[src/rtl/alu_wb_stage_if.sv]
// ALU-to-writeback handshake bundle.
// Stage side is slave; the producer/consumer side is master.
interface alu_wb_stage_if;
    logic        in_valid;
    logic        in_ready;
    logic [31:0] in_data;
    logic [3:0]  in_flags;
    logic [3:0]  in_rd;
    logic        in_wr_en;
    logic        in_set_flags;
    logic [3:0]  in_cond;
    logic        flush;
    logic        out_valid;
    logic        out_ready;
    logic [31:0] out_data;
    logic [3:0]  out_rd;
    logic        out_wr_en;

    modport slave (
        input  in_valid, in_data, in_flags, in_rd,
        input  in_wr_en, in_set_flags, in_cond,
        input  flush, out_ready,
        output in_ready, out_valid, out_data,
        output out_rd, out_wr_en
    );

    modport master (
        output in_valid, in_data, in_flags, in_rd,
        output in_wr_en, in_set_flags, in_cond,
        output flush, out_ready,
        input  in_ready, out_valid, out_data,
        input  out_rd, out_wr_en
    );
endinterface

[src/rtl/alu_wb_stage.sv]
// ALU writeback stage: condition check, APSR update, skip counter
// and a small in-order output FIFO toward the register file.
module alu_wb_stage #(
    parameter int DEPTH = 2
) (
    input  logic               clk,
    input  logic               rst,
    alu_wb_stage_if.slave      bus,
    output logic [3:0]         apsr_nzcv,
    output logic [15:0]        skip_cnt
);
    localparam int PW = $clog2(DEPTH);
    localparam int CW = $clog2(DEPTH + 1);
    localparam logic [CW-1:0] FULL = CW'(DEPTH);

    typedef struct packed {
        logic [31:0] data;
        logic [3:0]  rd;
        logic        wr_en;
    } wb_ent_t;

    wb_ent_t       r_mem [DEPTH];
    logic [PW-1:0] r_wptr;
    logic [PW-1:0] r_rptr;
    logic [CW-1:0] r_cnt;
    logic [3:0]    r_apsr;
    logic [15:0]   r_skip;

    logic    w_ready;
    logic    w_accept;
    logic    w_pop;
    logic    w_pass;
    logic    w_nonempty;
    wb_ent_t w_head;

    function automatic logic cond_pass(
        input logic [3:0] c,
        input logic [3:0] f
    );
        logic n, z, cy, v;
        logic res;
        {n, z, cy, v} = f;
        case (c)
            4'b0000: res = z;
            4'b0001: res = !z;
            4'b0010: res = cy;
            4'b0011: res = !cy;
            4'b0100: res = n;
            4'b0101: res = !n;
            4'b0110: res = v;
            4'b0111: res = !v;
            4'b1000: res = cy & !z;
            4'b1001: res = !cy | z;
            4'b1010: res = (n == v);
            4'b1011: res = (n != v);
            4'b1100: res = !z & (n == v);
            4'b1101: res = z | (n != v);
            default: res = 1'b1;
        endcase
        return res;
    endfunction

    // ready is a pure function of occupancy, never of out_ready
    assign w_ready    = !rst && (r_cnt < FULL);
    assign w_accept   = bus.in_valid && w_ready && !bus.flush;
    assign w_nonempty = (r_cnt != '0);
    assign w_pop      = w_nonempty && bus.out_ready;
    assign w_pass     = cond_pass(bus.in_cond, r_apsr);
    assign w_head     = w_nonempty ? r_mem[r_rptr] : '0;

    assign bus.in_ready  = w_ready;
    assign bus.out_valid = w_nonempty;
    assign bus.out_data  = w_head.data;
    assign bus.out_rd    = w_head.rd;
    assign bus.out_wr_en = w_head.wr_en;
    assign apsr_nzcv     = r_apsr;
    assign skip_cnt      = r_skip;

    always_ff @(posedge clk) begin
        if (w_accept) begin
            r_mem[r_wptr] <= '{
                data:  bus.in_data,
                rd:    bus.in_rd,
                wr_en: bus.in_wr_en & w_pass
            };
        end
    end

    always_ff @(posedge clk) begin
        if (rst) begin
            r_wptr <= '0;
            r_rptr <= '0;
            r_cnt  <= '0;
        end else if (bus.flush) begin
            r_wptr <= '0;
            r_rptr <= '0;
            r_cnt  <= '0;
        end else begin
            if (w_accept) begin
                r_wptr <= (r_wptr == PW'(DEPTH - 1)) ? '0 : r_wptr + PW'(1);
            end
            if (w_pop) begin
                r_rptr <= (r_rptr == PW'(DEPTH - 1)) ? '0 : r_rptr + PW'(1);
            end
            case ({w_accept, w_pop})
                2'b10:   r_cnt <= r_cnt + CW'(1);
                2'b01:   r_cnt <= r_cnt - CW'(1);
                default: r_cnt <= r_cnt;
            endcase
        end
    end

    always_ff @(posedge clk) begin
        if (rst) begin
            r_apsr <= 4'b0000;
            r_skip <= 16'h0000;
        end else if (w_accept) begin
            if (w_pass && bus.in_set_flags) begin
                r_apsr <= bus.in_flags;
            end
            if (!w_pass && r_skip != 16'hFFFF) begin
                r_skip <= r_skip + 16'h0001;
            end
        end
    end
endmodule
[src/flat_wrapper.sv]
// flat-port wrapper written by rule: the top's interface ports become plain ports
module alu_wb_stage_flat 
#(
    parameter int DEPTH = 2
)
  (clk, rst, apsr_nzcv, skip_cnt, bus_in_valid, bus_in_data, bus_in_flags, bus_in_rd, bus_in_wr_en, bus_in_set_flags, bus_in_cond, bus_flush, bus_out_ready, bus_in_ready, bus_out_valid, bus_out_data, bus_out_rd, bus_out_wr_en);
  alu_wb_stage_if bus_i ();
  input  logic clk;
  input  logic rst;
  output logic [3:0] apsr_nzcv;
  output logic [15:0] skip_cnt;
  input wire logic [$bits(bus_i.in_valid)-1:0] bus_in_valid;
  input wire logic [$bits(bus_i.in_data)-1:0] bus_in_data;
  input wire logic [$bits(bus_i.in_flags)-1:0] bus_in_flags;
  input wire logic [$bits(bus_i.in_rd)-1:0] bus_in_rd;
  input wire logic [$bits(bus_i.in_wr_en)-1:0] bus_in_wr_en;
  input wire logic [$bits(bus_i.in_set_flags)-1:0] bus_in_set_flags;
  input wire logic [$bits(bus_i.in_cond)-1:0] bus_in_cond;
  input wire logic [$bits(bus_i.flush)-1:0] bus_flush;
  input wire logic [$bits(bus_i.out_ready)-1:0] bus_out_ready;
  output wire logic [$bits(bus_i.in_ready)-1:0] bus_in_ready;
  output wire logic [$bits(bus_i.out_valid)-1:0] bus_out_valid;
  output wire logic [$bits(bus_i.out_data)-1:0] bus_out_data;
  output wire logic [$bits(bus_i.out_rd)-1:0] bus_out_rd;
  output wire logic [$bits(bus_i.out_wr_en)-1:0] bus_out_wr_en;
  assign bus_i.in_valid = bus_in_valid;
  assign bus_i.in_data = bus_in_data;
  assign bus_i.in_flags = bus_in_flags;
  assign bus_i.in_rd = bus_in_rd;
  assign bus_i.in_wr_en = bus_in_wr_en;
  assign bus_i.in_set_flags = bus_in_set_flags;
  assign bus_i.in_cond = bus_in_cond;
  assign bus_i.flush = bus_flush;
  assign bus_i.out_ready = bus_out_ready;
  assign bus_in_ready = bus_i.in_ready;
  assign bus_out_valid = bus_i.out_valid;
  assign bus_out_data = bus_i.out_data;
  assign bus_out_rd = bus_i.out_rd;
  assign bus_out_wr_en = bus_i.out_wr_en;
  alu_wb_stage #(.DEPTH(DEPTH)) u_core (.clk(clk), .rst(rst), .bus(bus_i), .apsr_nzcv(apsr_nzcv), .skip_cnt(skip_cnt));
endmodule
[config.mk]
export PLATFORM = ihp-sg13g2
export DESIGN_NAME = alu_wb_stage_flat
export DESIGN_NICKNAME = d
export VERILOG_FILES = /design/src/rtl/alu_wb_stage_if.sv /design/src/rtl/alu_wb_stage.sv /design/src/flat_wrapper.sv
export SDC_FILE = /design/constraint.sdc
export NUM_CORES = 1
export LEC_CHECK = 0
export BUFFER_PORTS_ARGS = -buffer_cell sg13g2_buf_2
export CAP_MARGIN = 10
export CORE_UTILIZATION = 50
export DETAILED_ROUTE_END_ITERATION = 8
export PLACE_DENSITY = 0.86
export SETUP_SLACK_MARGIN = 0.15
export SYNTH_ARGS = -nofsm -noshare
export SYNTH_HDL_FRONTEND = slang
export SYNTH_SLANG_ARGS = --single-unit
[constraint.sdc]
create_clock -name clk -period 2.85 [get_ports clk]
set_input_delay 0 -clock clk [delete_from_list [all_inputs] [get_ports clk]]
set_output_delay 0 -clock clk [all_outputs]
set_load 0.01 [all_outputs]
* Word-level counts from Yosys, hierarchy flattened
Memory sizes are Yosys's and may differ from the RTL's. A register that Yosys moved wholly into a read port is not among the register bits.
Cells that the tools add are included.
** Storage, ports and cells
- Register bits after elaboration :: 24
- Bits in writable memories :: 74
- Input port bits :: 51
- Output and inout bits :: 59
- Word-level logic and storage cells :: 63
- Memories kept :: 1
** Memory list
- u_core.r_mem :: words 2, width 37, read ports 1, clocked after memory_dff 1, write ports 1, RTL line alu_wb_stage.sv:22 : wb_ent_t r_mem [DEPTH];
** Cells by class
- Add/subtract/negate cells :: 5
- $lt $le $gt $ge :: 1
- Eq/ne operators :: 18
- Multiplexer cells :: 9
- Bitwise gates (word level) :: 5
- Reductions and logical operators :: 19
** Operator list (count)
- 2-to-1 mux 37 bit :: 1
- == test 4 bit, second input constant :: 6
- adder 16 x 1 -> 16 bit, second input constant :: 1
- == test 4 x 3 -> 1 bit, second input constant :: 4
- inequality test 16 bit, second input constant :: 1
- case mux 1 bit (14 select lines) :: 1
- == test 4 x 2 -> 1 bit, second input constant :: 2
- logical NOT 1 bit :: 7
- logical AND 1 bit :: 6
- 2-to-1 mux 1 bit :: 6
- == test 4 x 1 -> 1 bit, second input constant :: 1
- logical NOT 4 bit :: 1
- case mux 2 bit (2 select lines) :: 1
- AND reduction 2 bit :: 2
- nonzero test 2 bit :: 2
- bitwise AND 1 bit :: 3
- adder 1 bit, second input constant :: 2
- adder 2 x 1 -> 2 bit, second input constant :: 1
- == test 2 x 1 -> 1 bit, second input constant :: 1
- == test 2 bit, second input constant :: 1
- less-than comparator 2 bit, second input constant :: 1
- OR 1 bit :: 2
- OR reduction 2 bit :: 1
- subtractor 2 x 1 -> 2 bit, second input constant :: 1
- 2 further kinds :: 2

* Longest topological paths before layout
Gate-level depths: netlist of the first run.
- Depth in word-level cells :: 6
- Depth in mapped cells :: 9
- Mapped depth without buffers :: 6

* Least setup slack after synthesis of the first run
Ideal clock, no wire load.
- Path kind :: register -> register
- Start :: register u_core.r_skip[6] (netlist: u_core.skip_cnt[6])
- End :: register u_core.r_skip[8] (netlist: u_core.skip_cnt[8])
- Setup time :: 118 ps
- Arrival time :: 1155 ps
- Data required time :: 2732 ps
- Slack :: 1577 ps
- Stages on the path, launching flop included :: 9
- Path buffers :: 2
- Clock period less this slack :: 1273 ps
- Cell sequence :: dfrbpq_1 -> and4_2 -> and4_2 -> nand4_1 -> buf_4 -> nand3_1 -> buf_8 -> nor4_2 -> mux2_1
** On the way
- Word-level cells in the longest chain between the ends :: 3
- Elaborated cells on any way between the ends :: 4
- Those cells by class :: 1 x add/sub; 1 x eq/ne; 2 x reduce/logical
** RTL lines
- start, declared :: RTL line alu_wb_stage.sv:27 : logic [15:0] r_skip;
- start signal, assigned :: RTL line alu_wb_stage.sv:122 : r_skip <= r_skip + 16'h0001;
- branches (longest 3 deep; another with adder 16 x 1 -> 16 bit)
Parallel ways; which one is timed is not known.
A chain may end at the register's enable or synchronous reset.

* Worst setup path in the final report of the first run
- Start :: register u_core.r_apsr[3] (netlist: u_core.apsr_nzcv[3])
- End :: register u_core.r_apsr[0] (netlist: u_core.apsr_nzcv[0])
** On the way
- Word-level cells in the longest chain between the ends :: 5
- Elaborated cells on any way between the ends :: 8
- Those cells by class :: 2 x eq/ne; 1 x mux; 2 x bitwise; 3 x reduce/logical
** RTL lines
- start, declared :: RTL line alu_wb_stage.sv:26 : logic [3:0] r_apsr;
- start signal, assigned :: RTL line alu_wb_stage.sv:119 : r_apsr <= bus.in_flags;
- inequality test 1 bit / == test 1 bit (equally long branches)
- OR 1 bit / bitwise AND 1 bit (equally long branches) :: RTL line alu_wb_stage.sv:57, alu_wb_stage.sv:56
- case mux 1 bit (14 select lines) (*) :: RTL line alu_wb_stage.sv:43 : case (c)
- logical AND 1 bit (*) :: RTL line alu_wb_stage.sv:118 : if (w_pass && bus.in_set_flags) begin
- AND reduction 2 bit (no line) (*)
Every way passes the cells marked *; elsewhere a longest branch is shown, timed or not.

==> results.md, run 1 <==
- Mapped Area: 8970 µm²
- CP Data Arrival Time: 2050 ps
- Routed len/inst: 23.6 µm
- Crit path required time: 3070 ps
- Seq/Total Area, Yosys: 54.1%
- Failing checks: fanout limit
- Via count of the routed design: 3892
- Setup Skew: 3.01 ps
- CTS HTree Levels: 4
- Synth area leader: dfrbpq_1
- Area fraction of the dominant cell type after synthesis: 54.1%
- Reg2reg end: u_core.apsr_nzcv[0]$_SDFFE_PP0P_
- Initial Util: 50.8%
- DR iter-0 viols: 168
- Drt first pass iters: 4
- Most used DFF post-synth: dfrbpq_1
- RR Startpoint: u_core.apsr_nzcv[3]$_SDFFE_PP0P_
- Wirelength, routed: 17600 µm
- Worst setup path end: u_core.apsr_nzcv[0]$_SDFFE_PP0P_
- Most frequent cells in the layout: 109 x buf_2, 99 x dfrbpq_1, 99 x tiehi
- Crit path launch type: flip-flop
- Area delta synth->final: 32.0%
- Largest stage delay, worst path: 370 ps
- DRC viols: 0
- Final Hold Fails: 0
- WP depth: 7
- Hold Crit Class: in -> reg
- Port bufs: 109
- Clock buffer depth: 2
- GRT Overall Usage: 8.39%
- Fin Setup TNS: 0 ps
- Global-route wire length before repair: 27400 µm
- Crit path max-delay family: simple AND/OR/NAND/NOR gates
- Final setup fails: 0
- Unique masters post-synth: 30
- Post-cts resize count: 0
- Maxcap violations: 0
- DP Wirelength: 13200 µm
- Clk sinks: 99
- PwrDens: 273 nW/µm²
- Cell at the root of the clock tree: buf_4
- Tap cell count: 0
- Max-fanout violation count: 1
- Ys Warns: 1
- Buf/Inv on CP: 1
- Final worst setup slack: 1020 ps
- Nets: 784
- Leak: 446 nW
- Vias in the first global route: 4092
- Share of post-route cells with drive strength above 1: 18.1%
- Final ANT Viol Nets: 0
- Worst Reg-to-Reg Cells: 7
- Outcome: finished with violations
- Kind of critical path: reg -> reg
- Critical Path Start: u_core.apsr_nzcv[3]$_SDFFE_PP0P_
- Final worst hold slack: 123 ps
- Slew Limit Fails: 0
- Slowest-stage cell, CP: dlygate4sd3_1
- Largest net degree at the start of global routing: 17
- Crit path cell chain: xnor2_1 -> xor2_1 -> o21ai_1 -> nand4_1 -> nand3_1 -> mux2_1 -> dlygate4sd3_1
- RSZ-0062 raised after global routing: false
- Critical path fanouts, max: 4
- Commonest non-fill, non-tap cell in the layout: buf_2
- Core box area: 17700 µm²
- Post-layout util: 67.0%
- Via density: 5.23
- Worst R2R Setup Slack: 1020 ps
- Residual overflow from global routing: 0
- Syn Inst Count: 457
- Setup crit end kind: flip-flop
- Minimum clock period: 1830 ps
- Maximum vdd drop: 3.57 mV
- Clk slew on worst S/H paths: 40 ps
- Worst Max-Slew Pin Slew: 447 ps
- Num CTS Buffers: 17
- #FFs+latches synth: 99
- Placer Congestion: 0.526
- Initial antenna violation count: 0
- Slew margin rel.: 82.2%
- Die area: 28500 µm²
- Achievable Freq: 0.546 GHz
- Num ports: 110
- Synth Area per Inst: 19.6 µm²
- CTS tree: built
- Skew-Pair Late Insertion Delay: 330 ps
- Synth area leaders: dfrbpq_1 54%, mux2_1 18%, a21oi_1 4.4%, nand2b_1 4.0%, nand2_1 3.7%
- Share of the clock period used by the worst path: 64.2%
- Ant diodes: 0
- # rows: 35
- Die width: 169 µm
- Fillcell total: 833
- Die H: 169 µm
- Dpl ws: 1060 ps
layout make-up:
type	count	area, µm²	share of cell area, %
Sequential cell	99	4850	41.0
Multi-Input combinational cell	317	3730	31.5
Timing Repair Buffer	192	2040	17.2
Tie cell	99	719	6.07
Clock buffer	17	392	3.31
Clock inverter	13	70.8	0.598
Inverter	7	38.1	0.322
Yosys cell counts, types with 3 or more instances:
cell / instances
nand4_1: 6
buf_2: 7
buf_1: 16
mux2_1: 90
xor2_1: 4
nor2b_1: 18
and4_1: 6
nand2b_1: 40
nor2_1: 24
o21ai_1: 8
nor3_2: 5
buf_4: 8
nand2_1: 46
inv_1: 7
dfrbpq_1: 99
nand3_1: 7
nor3_1: 3
a21oi_1: 43
cell families (layout without fill, tap and decap cells):
| family | Yosys count | in the layout | synth area share (%) |
|---|---|---|---|
| buffers and inverters | 40 | 229 | 4.25 |
| AOI/OAI and AO/OA | 54 | 54 | 5.54 |
| muxes | 90 | 90 | 18.2 |
| DFF | 99 | 99 | 54.1 |
| xor gates and xnor gates | 6 | 6 | 0.971 |
| other | 1 | 99 | 0.0809 |
| and+or+nand+nor | 167 | 167 | 16.9 |
power by group:
part | internal, mW | switching, mW | total [mW]
clock | 0.437 | 0.348 | 0.786
sequential | 2.08 | 0.0560 | 2.13
combinational | 0.178 | 0.130 | 0.309
total | 2.69 | 0.534 | 3.23
state kept, by name (all words and copies together) (netlist names), named ones only:
register          count
u_core.r_wptr         1
u_core.apsr_nzcv      4
u_core.r_mem         74
u_core.r_cnt          2
u_core.r_rptr         1
u_core.skip_cnt      16
worst register-to-register path, stage delays in order, from the launching register on:
cell	delay [ps]
dfrbpq_1	210
xnor2_1	140
xor2_1	120
o21ai_1	130
nand4_1	310
nand3_1	240
mux2_1	200
dlygate4sd3_1	370
worst min path at each step:
stage | cells after the start | startpoint | slack [ps] | endpoint
after global placement | 3 | bus_in_wr_en | 190 | u_core.r_mem[0][0]$_DFFE_PP_
after floorplan | 2 | bus_in_wr_en | 100 | u_core.r_mem[0][0]$_DFFE_PP_
after CTS | 3 | bus_in_set_flags | 3 | u_core.apsr_nzcv[2]$_SDFFE_PP0P_
after global routing | 4 | rst | 110 | u_core.skip_cnt[4]$_SDFFE_PP0P_
final | 5 | rst | 120 | u_core.r_wptr$_SDFFE_PP0P_
after detailed placement | 3 | bus_in_wr_en | 190 | u_core.r_mem[0][0]$_DFFE_PP_
metrics by stage:
| stage | instances | cell area [µm²] | power, mW |
|---|---|---|---|
| after floorplan | 555 | 9680 | 2.32 |
| after global placement | 665 | 10600 | 2.39 |
| after detailed placement | 665 | 10600 | 2.41 |
| after CTS | 743 | 11800 | 3.24 |
| after global routing | 744 | 11800 | 3.34 |
| final | 744 | 11800 | 3.23 |
layer usage:
metal   track usage [%]  wire length [µm]  up-vias
Metal2             22.4             10100     1728
Metal3             12.3              7210       58
Metal1                -                 -     2106
Metal4           0.0320               262        0
Metal5                0                 0        -
what timing repair did:
action | CTS | global route
hold buffers | 48 | 1
hold endpoints to repair | 83 | 2
setup buffers | 0 | 0
Note: power is estimated with default switching activity, not from simulation.
==> run 2: changes to the inputs <==
==> constraint.sdc (replaced) <==
create_clock -name clk -period 1.7 [get_ports clk]
set_input_delay 0 -clock clk [delete_from_list [all_inputs] [get_ports clk]]
set_output_delay 0 -clock clk [all_outputs]
set_load 0.01 [all_outputs]
==> run 2 against run 1 <==
Effect of this change:
- the flow still finishes with violations (fanout limit)
- highest routed layer unchanged
- critical path depth down 2
- register-to-register slack worse by 770 ps
- worst setup slack worse by 770 ps
- count of clock-buffer cells in the layout unchanged
- global-route usage up 0.35 points
- clock power up 69%
- maximum frequency up 26%
- hold slack worse by 43 ps
- largest cell class unchanged
==> results.md, run 2 (same netlist as run 1, synthesis figures left out) <==
- Area delta synth->final: 33.4% (was 32.0%)
- Worst R2R Setup Slack: 250 ps (was 1020 ps)
- Die width: 169 µm (unchanged)
- Final instance area: 12000 µm² (was 11800 µm²)
- CTS HTree Levels: 4 (unchanged)
- Worst Max-Slew Pin Slew: 283 ps (was 447 ps)
- Clk sinks: 99 (unchanged)
- Num ports: 110 (unchanged)
- Tap cell count: 0 (unchanged)
- Final setup fails: 0 (unchanged)
- GRT Overall Usage: 8.75% (was 8.39%)
- Achievable Freq: 0.687 GHz (was 0.546 GHz)
- Largest net degree at the start of global routing: 17 (unchanged)
- Maximum vdd drop: 8.27 mV (was 3.57 mV)
- Worst hold path depth: 4 (was 5)
- Slew margin rel.: 88.7% (was 82.2%)
- Most frequent cells in the layout: 113 x buf_2, 99 x tiehi, 97 x dfrbpq_1 (was 109 x buf_2, 99 x dfrbpq_1, 99 x tiehi)
- Setup crit end kind: flip-flop (unchanged)
- Residual overflow from global routing: 0 (unchanged)
- Initial antenna violation count: 0 (unchanged)
- Global-route wire length before repair: 28500 µm (was 27400 µm)
- Routed len/inst: 24.3 µm (was 23.6 µm)
- Fin Setup TNS: 0 ps (unchanged)
- Wirelength, routed: 18400 µm (was 17600 µm)
- PwrDens: 455 nW/µm² (was 273 nW/µm²)
- Crit path required time: 1920 ps (was 3070 ps)
- Fillcell total: 809 (was 833)
- Max-fanout violation count: 1 (unchanged)
- Kind of critical path: reg -> reg (unchanged)
- Critical path fanouts, max: 4 (unchanged)
- Skew-Pair Late Insertion Delay: 340 ps (was 330 ps)
- Initial Util: 50.8% (unchanged)
- Min-delay src: rst (unchanged)
- CP Data Arrival Time: 1680 ps (was 2050 ps)
- Dpl cell area: 10600 µm² (about the same)
- Final ANT Viol Nets: 0 (unchanged)
- # rows: 35 (unchanged)
- Maxcap violations: 0 (unchanged)
- Max FFs per register: 74 (unchanged)
- RSZ-0062 raised after global routing: false (unchanged)
- Hold EP: u_core.skip_cnt[11]$_SDFFE_PP0P_ (was u_core.r_wptr$_SDFFE_PP0P_)
- DP Wirelength: 13500 µm (was 13200 µm)
- Core box area: 17700 µm² (unchanged)
- Minimum clock period: 1450 ps (was 1830 ps)
- Placer Congestion: 0.530 (was 0.526)
- Share of post-route cells with drive strength above 1: 18.9% (was 18.1%)
- Port bufs: 109 (unchanged)
- Worst Reg-to-Reg Cells: 5 (was 7)
- Post-layout util: 67.8% (was 67.0%)
- DR iter-0 viols: 216 (was 168)
- Failing checks: fanout limit (unchanged)
- Crit path launch type: flip-flop (unchanged)
- Outcome: finished with violations (unchanged)
- Cell at the root of the clock tree: buf_4 (unchanged)
- RR Startpoint: u_core.r_cnt[0]$_SDFFE_PP0P_ (was u_core.apsr_nzcv[3]$_SDFFE_PP0P_)
- Via density: 5.39 (was 5.23)
- Final Hold Fails: 0 (unchanged)
- Clock buffer depth: 2 (unchanged)
- Vias in the first global route: 4200 (was 4092)
- Via count of the routed design: 4084 (was 3892)
- Setup Skew: 6.20 ps (was 3.01 ps)
- Hold Crit Class: in -> reg (unchanged)
- Nets: 797 (was 784)
- Leak: 443 nW (was 446 nW)
- Commonest non-fill, non-tap cell in the layout: buf_2 (unchanged)
- Clk slew on worst S/H paths: 40 ps (about the same)
- Most flops, register: u_core.r_mem (unchanged)
- Die H: 169 µm (unchanged)
- CTS tree: built (unchanged)
- Reg2reg end: u_core.r_cnt[1]$_SDFFE_PP0P_ (was u_core.apsr_nzcv[0]$_SDFFE_PP0P_)
- Die area: 28500 µm² (unchanged)
- Num CTS Buffers: 17 (unchanged)
- Share of the clock period used by the worst path: 85.6% (was 64.2%)
- DRC viols: 0 (unchanged)
- Ant diodes: 0 (unchanged)
- Slew Limit Fails: 0 (unchanged)
- Drt first pass iters: 4 (unchanged)
==> run 2: cell types whose count changed in the layout (fill, tap and decap cells not counted), sizes merged <==
| cell | delta |
|---|---|
| buf | +13 |
==> run 2: timing repair <==
item	CTS	global route
gates resized for setup	1	4
hold endpoints to repair	83	3
pin swaps	0	6
setup endpoints to repair	3	9
setup buffers	0	6
hold buffers	48	1
==> run 2: cell type report <==
type | count | area, µm² | share of cell area [%]
multi-input cells | 317 | 3730 | 31.2
inverters | 7 | 38.1 | 0.319
flip-flops and latches | 99 | 4850 | 40.6
clock inverters | 13 | 70.8 | 0.592
clock buffers | 17 | 392 | 3.28
tie cells | 99 | 719 | 6.01
repair buffers | 205 | 2160 | 18.1
==> run 2: metal layers <==
layer   GRT usage [%]  share of wire, %  wire (µm)
Metal3           12.5                41       7510
Metal2           23.5                57      10500
Metal5              0                 0          0
Metal4          0.256               1.9        355
==> run 2: power by group <==
part | switching [mW] | internal, mW | total [mW]
Sequential | 0.0940 | 3.48 | 3.58
Combinational | 0.224 | 0.307 | 0.531
Clock | 0.601 | 0.734 | 1.33
Total | 0.918 | 4.52 | 5.44
==> run 2: worst max-delay path, cell delays in order, from the launching register on <==
cell	delay, ps
dfrbpq_1	210
nor2b_1	190
a22oi_1	110
dlygate4sd3_1	400
nor2_1	60
dlygate4sd3_1	370
==> run 2: worst max path at each step <==
stage | startpoint | end | slack [ps] | cells after the start
final | u_core.r_cnt[0]$_SDFFE_PP0P_ | u_core.r_cnt[1]$_SDFFE_PP0P_ | 250 | 5
after global routing | u_core.apsr_nzcv[0]$_SDFFE_PP0P_ | u_core.skip_cnt[8]$_SDFFE_PP0P_ | 150 | 8
after CTS | u_core.apsr_nzcv[0]$_SDFFE_PP0P_ | u_core.skip_cnt[10]$_SDFFE_PP0P_ | 160 | 8
after detailed placement | u_core.apsr_nzcv[0]$_SDFFE_PP0P_ | u_core.skip_cnt[7]$_SDFFE_PP0P_ | 140 | 8
after global placement | u_core.apsr_nzcv[3]$_SDFFE_PP0P_ | u_core.skip_cnt[7]$_SDFFE_PP0P_ | 230 | 8
after floorplan | u_core.skip_cnt[6]$_SDFFE_PP0P_ | u_core.skip_cnt[8]$_SDFFE_PP0P_ | 430 | 8
==> run 2: per-stage QoR <==
| step | setup WS [ps] | instances | total power [mW] | hold slack [ps] |
|---|---|---|---|---|
| after floorplan | 427 | 555 | 3.89 | 98.8 |
| after global placement | 233 | 672 | 4.02 | 191 |
| after global routing | 148 | 757 | 5.63 | 82.7 |
| after detailed placement | 138 | 672 | 4.05 | 198 |
| final | 245 | 757 | 5.44 | 79.5 |
| after CTS | 160 | 750 | 5.44 | 0.134 |
==> run 3: changes to the inputs <==
--- a/config.mk
+++ b/config.mk
@@ -5,9 +5,10 @@
 export SDC_FILE = /design/constraint.sdc
 export NUM_CORES = 1
 export LEC_CHECK = 0
-export BUFFER_PORTS_ARGS = -buffer_cell sg13g2_buf_2
+export BUFFER_PORTS_ARGS = -buffer_cell sg13g2_buf_4
 export CAP_MARGIN = 10
 export CORE_UTILIZATION = 50
+export CTS_CLUSTER_SIZE = 4
 export DETAILED_ROUTE_END_ITERATION = 8
 export PLACE_DENSITY = 0.86
 export SETUP_SLACK_MARGIN = 0.15
==> run 3 against run 2 <==
Effect of this change:
- the run still ends with fanout limit unresolved
- via count is 3.7% lower
- first-iteration DRC count is 35% lower
- highest routed layer unchanged
- sequential share of layout area is 1.8 points lower
- register-to-register slack better by 20 ps
- clock skew is 3.1 ps lower
- largest cell class unchanged
- wire length is 3.8% lower
- utilization is 3.0 points higher
- worst setup slack better by 21 ps
- die area stayed put
- critical path type unchanged
- combinational power is 7.0% higher
- count of clock-buffer cells in the layout stayed put
==> results.md, run 3 (same netlist as run 1, synthesis figures left out) <==
- Outcome: finished with violations (unchanged)
- Failing checks: fanout limit (unchanged)
- Largest stage delay, worst path: 210 ps (was 400 ps)
- CTS HTree Levels: 4 (unchanged)
- Clk slew on worst S/H paths: 40 ps (about the same)
- DRC viols: 0 (unchanged)
- Critical Path Start: u_core.apsr_nzcv[0]$_SDFFE_PP0P_ (was u_core.r_cnt[0]$_SDFFE_PP0P_)
- Minimum clock period: 1430 ps (was 1450 ps)
- Initial antenna violation count: 0 (unchanged)
- Die H: 169 µm (unchanged)
- Worst R2R Setup Slack: 270 ps (was 250 ps)
- Worst setup path end: u_core.skip_cnt[9]$_SDFFE_PP0P_ (was u_core.r_cnt[1]$_SDFFE_PP0P_)
- Internal: 4.56 mW (was 4.52 mW)
- Routed len/inst: 23.5 µm (was 24.3 µm)
- Critical path fanouts, max: 8 (was 4)
- Via count of the routed design: 3931 (was 4084)
- Kind of critical path: reg -> reg (unchanged)
- Global-route wire length before repair: 28000 µm (was 28500 µm)
- Max FFs per register: 74 (unchanged)
- Drt first pass iters: 4 (unchanged)
- Ant diodes: 0 (unchanged)
- Slew Limit Fails: 0 (unchanged)
- Fin Setup TNS: 0 ps (unchanged)
- Share of post-route cells with drive strength above 1: 19.0% (was 18.9%)
- Max-fanout violation count: 1 (unchanged)
- GRT Metal3 Usage: 12.7% (was 12.5%)
- Slew margin rel.: 89.1% (was 88.7%)
- Wirelength, routed: 17700 µm (was 18400 µm)
- Die area: 28500 µm² (unchanged)
- Num CTS Buffers: 17 (unchanged)
- Residual overflow from global routing: 0 (unchanged)
- CP Data Arrival Time: 1650 ps (was 1680 ps)
- GRT Overall Usage: 8.55% (was 8.75%)
- Achievable Freq: 0.698 GHz (was 0.687 GHz)
- Final ANT Viol Nets: 0 (unchanged)
- RSZ-0062 raised after global routing: true (was false)
- Nets: 792 (was 797)
- Metal2 GRT Util: 22.5% (was 23.5%)
- Clock network power share: 24.2% (was 24.5%)
- Final setup fails: 0 (unchanged)
- Vias in the first global route: 4187 (was 4200)
- PwrDens: 437 nW/µm² (was 455 nW/µm²)
- Worst Reg-to-Reg Cells: 8 (was 5)
- Setup Skew: 3.15 ps (was 6.20 ps)
- Routed wl Metal3: 7400 µm (was 7510 µm)
- Setup crit end kind: flip-flop (unchanged)
- Leak: 423 nW (was 443 nW)
- Clk sinks: 99 (unchanged)
- Most flops, register: u_core.r_mem (unchanged)
- WL Metal2: 10100 µm (was 10500 µm)
- Worst path most repeated cell: buf_2 (was dlygate4sd3_1)
- Most used routing layer: Metal2 (unchanged)
- Maxcap violations: 0 (unchanged)
- Port bufs: 109 (unchanged)
- Via density: 5.23 (was 5.39)
- Share of the clock period used by the worst path: 84.3% (was 85.6%)
- DR WL Metal4: 218 µm (was 355 µm)
- Skew-Pair Late Insertion Delay: 340 ps (about the same)
- Crit path cell chain: xnor2_1 -> xor2_1 -> o21ai_1 -> nand4_1 -> buf_2 -> buf_2 -> nor2_1 -> mux2_1 (was nor2b_1 -> a22oi_1 -> dlygate4sd3_1 -> nor2_1 -> dlygate4sd3_1)
- DP Wirelength: 13600 µm (was 13500 µm)
- Core box area: 17700 µm² (unchanged)
- Num ports: 110 (unchanged)
- DR iter-0 viols: 140 (was 216)
- Largest net degree at the start of global routing: 17 (unchanged)
- Metal4 Track Usage GR: 0.0801% (was 0.256%)
- Area delta synth->final: 39.3% (was 33.4%)
- Clock buffer depth: 2 (unchanged)
- Cell at the root of the clock tree: buf_4 (unchanged)
- Die width: 169 µm (unchanged)
- Crit path required time: 1920 ps (about the same)
- Tap cell count: 0 (unchanged)
- Sequential power share: 65.4% (was 65.7%)
- Comb pwr share: 10.4% (was 9.8%)
- Placer Congestion: 0.528 (was 0.530)
- Final Hold Fails: 0 (unchanged)
- # rows: 35 (unchanged)
- Min-delay src: bus_in_set_flags (was rst)
- Reg2reg end: u_core.skip_cnt[9]$_SDFFE_PP0P_ (was u_core.r_cnt[1]$_SDFFE_PP0P_)
- Slowest-stage cell, CP: dfrbpq_1 (was dlygate4sd3_1)
- Switching pwr: 899 µW (was 918 µW)
- Final worst hold slack: 17.6 ps (was 79.5 ps)
- Sw frac: 16.5% (was 16.9%)
- RR Startpoint: u_core.apsr_nzcv[0]$_SDFFE_PP0P_ (was u_core.r_cnt[0]$_SDFFE_PP0P_)
- Worst Max-Slew Pin Slew: 273 ps (was 283 ps)
- Hold Crit Class: in -> reg (unchanged)
- Commonest non-fill, non-tap cell in the layout: buf_4 (was buf_2)
- Most frequent cells in the layout: 112 x buf_4, 99 x dfrbpq_1, 99 x tiehi (was 113 x buf_2, 99 x tiehi, 97 x dfrbpq_1)
- Crit path launch type: flip-flop (unchanged)
- CTS tree: built (unchanged)
- Initial Util: 50.8% (unchanged)
- Maximum vdd drop: 17.4 mV (was 8.27 mV)
[run 3: cell types whose count changed in the layout (fill, tap and decap cells not counted), sizes merged]
cell,change
buf,-3
dlygate4sd3,-2
[run 3: area by class of cell]
class                   instances  area [µm²]
fillers                       779        5160
flip-flops and latches         99        4850
multi-input cells             317        3730
repair buffers                200        2690
tie cells                      99         719
clock buffers                  17         392
clock inverters                13        70.8
inverters                       7        38.1
[run 3: repair_timing]
item / in CTS / in global routing
resized for setup: 0 / 2
endpoints found under the hold margin: 87 / 0
setup buffers: 0 / 2
endpoints found under the setup margin: 0 / 14
hold buffers: 47 / 0
[run 3: worst min path at each step]
stage	end	slack (ps)	depth (start not counted)
after detailed placement	u_core.r_mem[0][0]$_DFFE_PP_	170	3
after global placement	u_core.r_mem[0][0]$_DFFE_PP_	170	3
after CTS	u_core.apsr_nzcv[3]$_SDFFE_PP0P_	2	3
final	u_core.apsr_nzcv[2]$_SDFFE_PP0P_	20	3
after floorplan	u_core.r_mem[0][0]$_DFFE_PP_	100	2
after global routing	u_core.apsr_nzcv[0]$_SDFFE_PP0P_	9	3
[run 3: critical path: cells and delay by family (launching register included)]
family | cells | cell delay [ps]
mux | 1 | 180
simple gates | 2 | 230
flops | 1 | 210
xor+xnor | 2 | 260
compound gates | 1 | 140
buf+inv | 2 | 300
[run 3: stage by stage]
stage	power, mW	util (%)	instance area, µm²	setup slack [ps]	std cells
3_3_place_gp	4.07	63.6	11200	328	673
2_1_floorplan	3.89	-	9680	427	555
4_1_cts	5.49	70.6	12500	221	750
5_1_grt	5.65	70.8	12500	116	752
3_5_place_dp	4.10	63.6	11200	226	673
6_report	5.46	70.8	12500	266	752
[run 3: power by group through the flow]
stage	Clock, mW	Combinational, mW	Sequential (mW)
floorplan	0	0.314	3.58
global placement	0	0.473	3.59
detailed placement	0	0.491	3.61
CTS	1.35	0.564	3.57
global route	1.44	0.622	3.59
finish	1.32	0.568	3.57
[run 3: layer usage]
layer,share of wire (%),vias up
Metal5,0,-
Metal4,1.2,0
Metal3,42,51
Metal2,57,1763
Metal1,-,2117
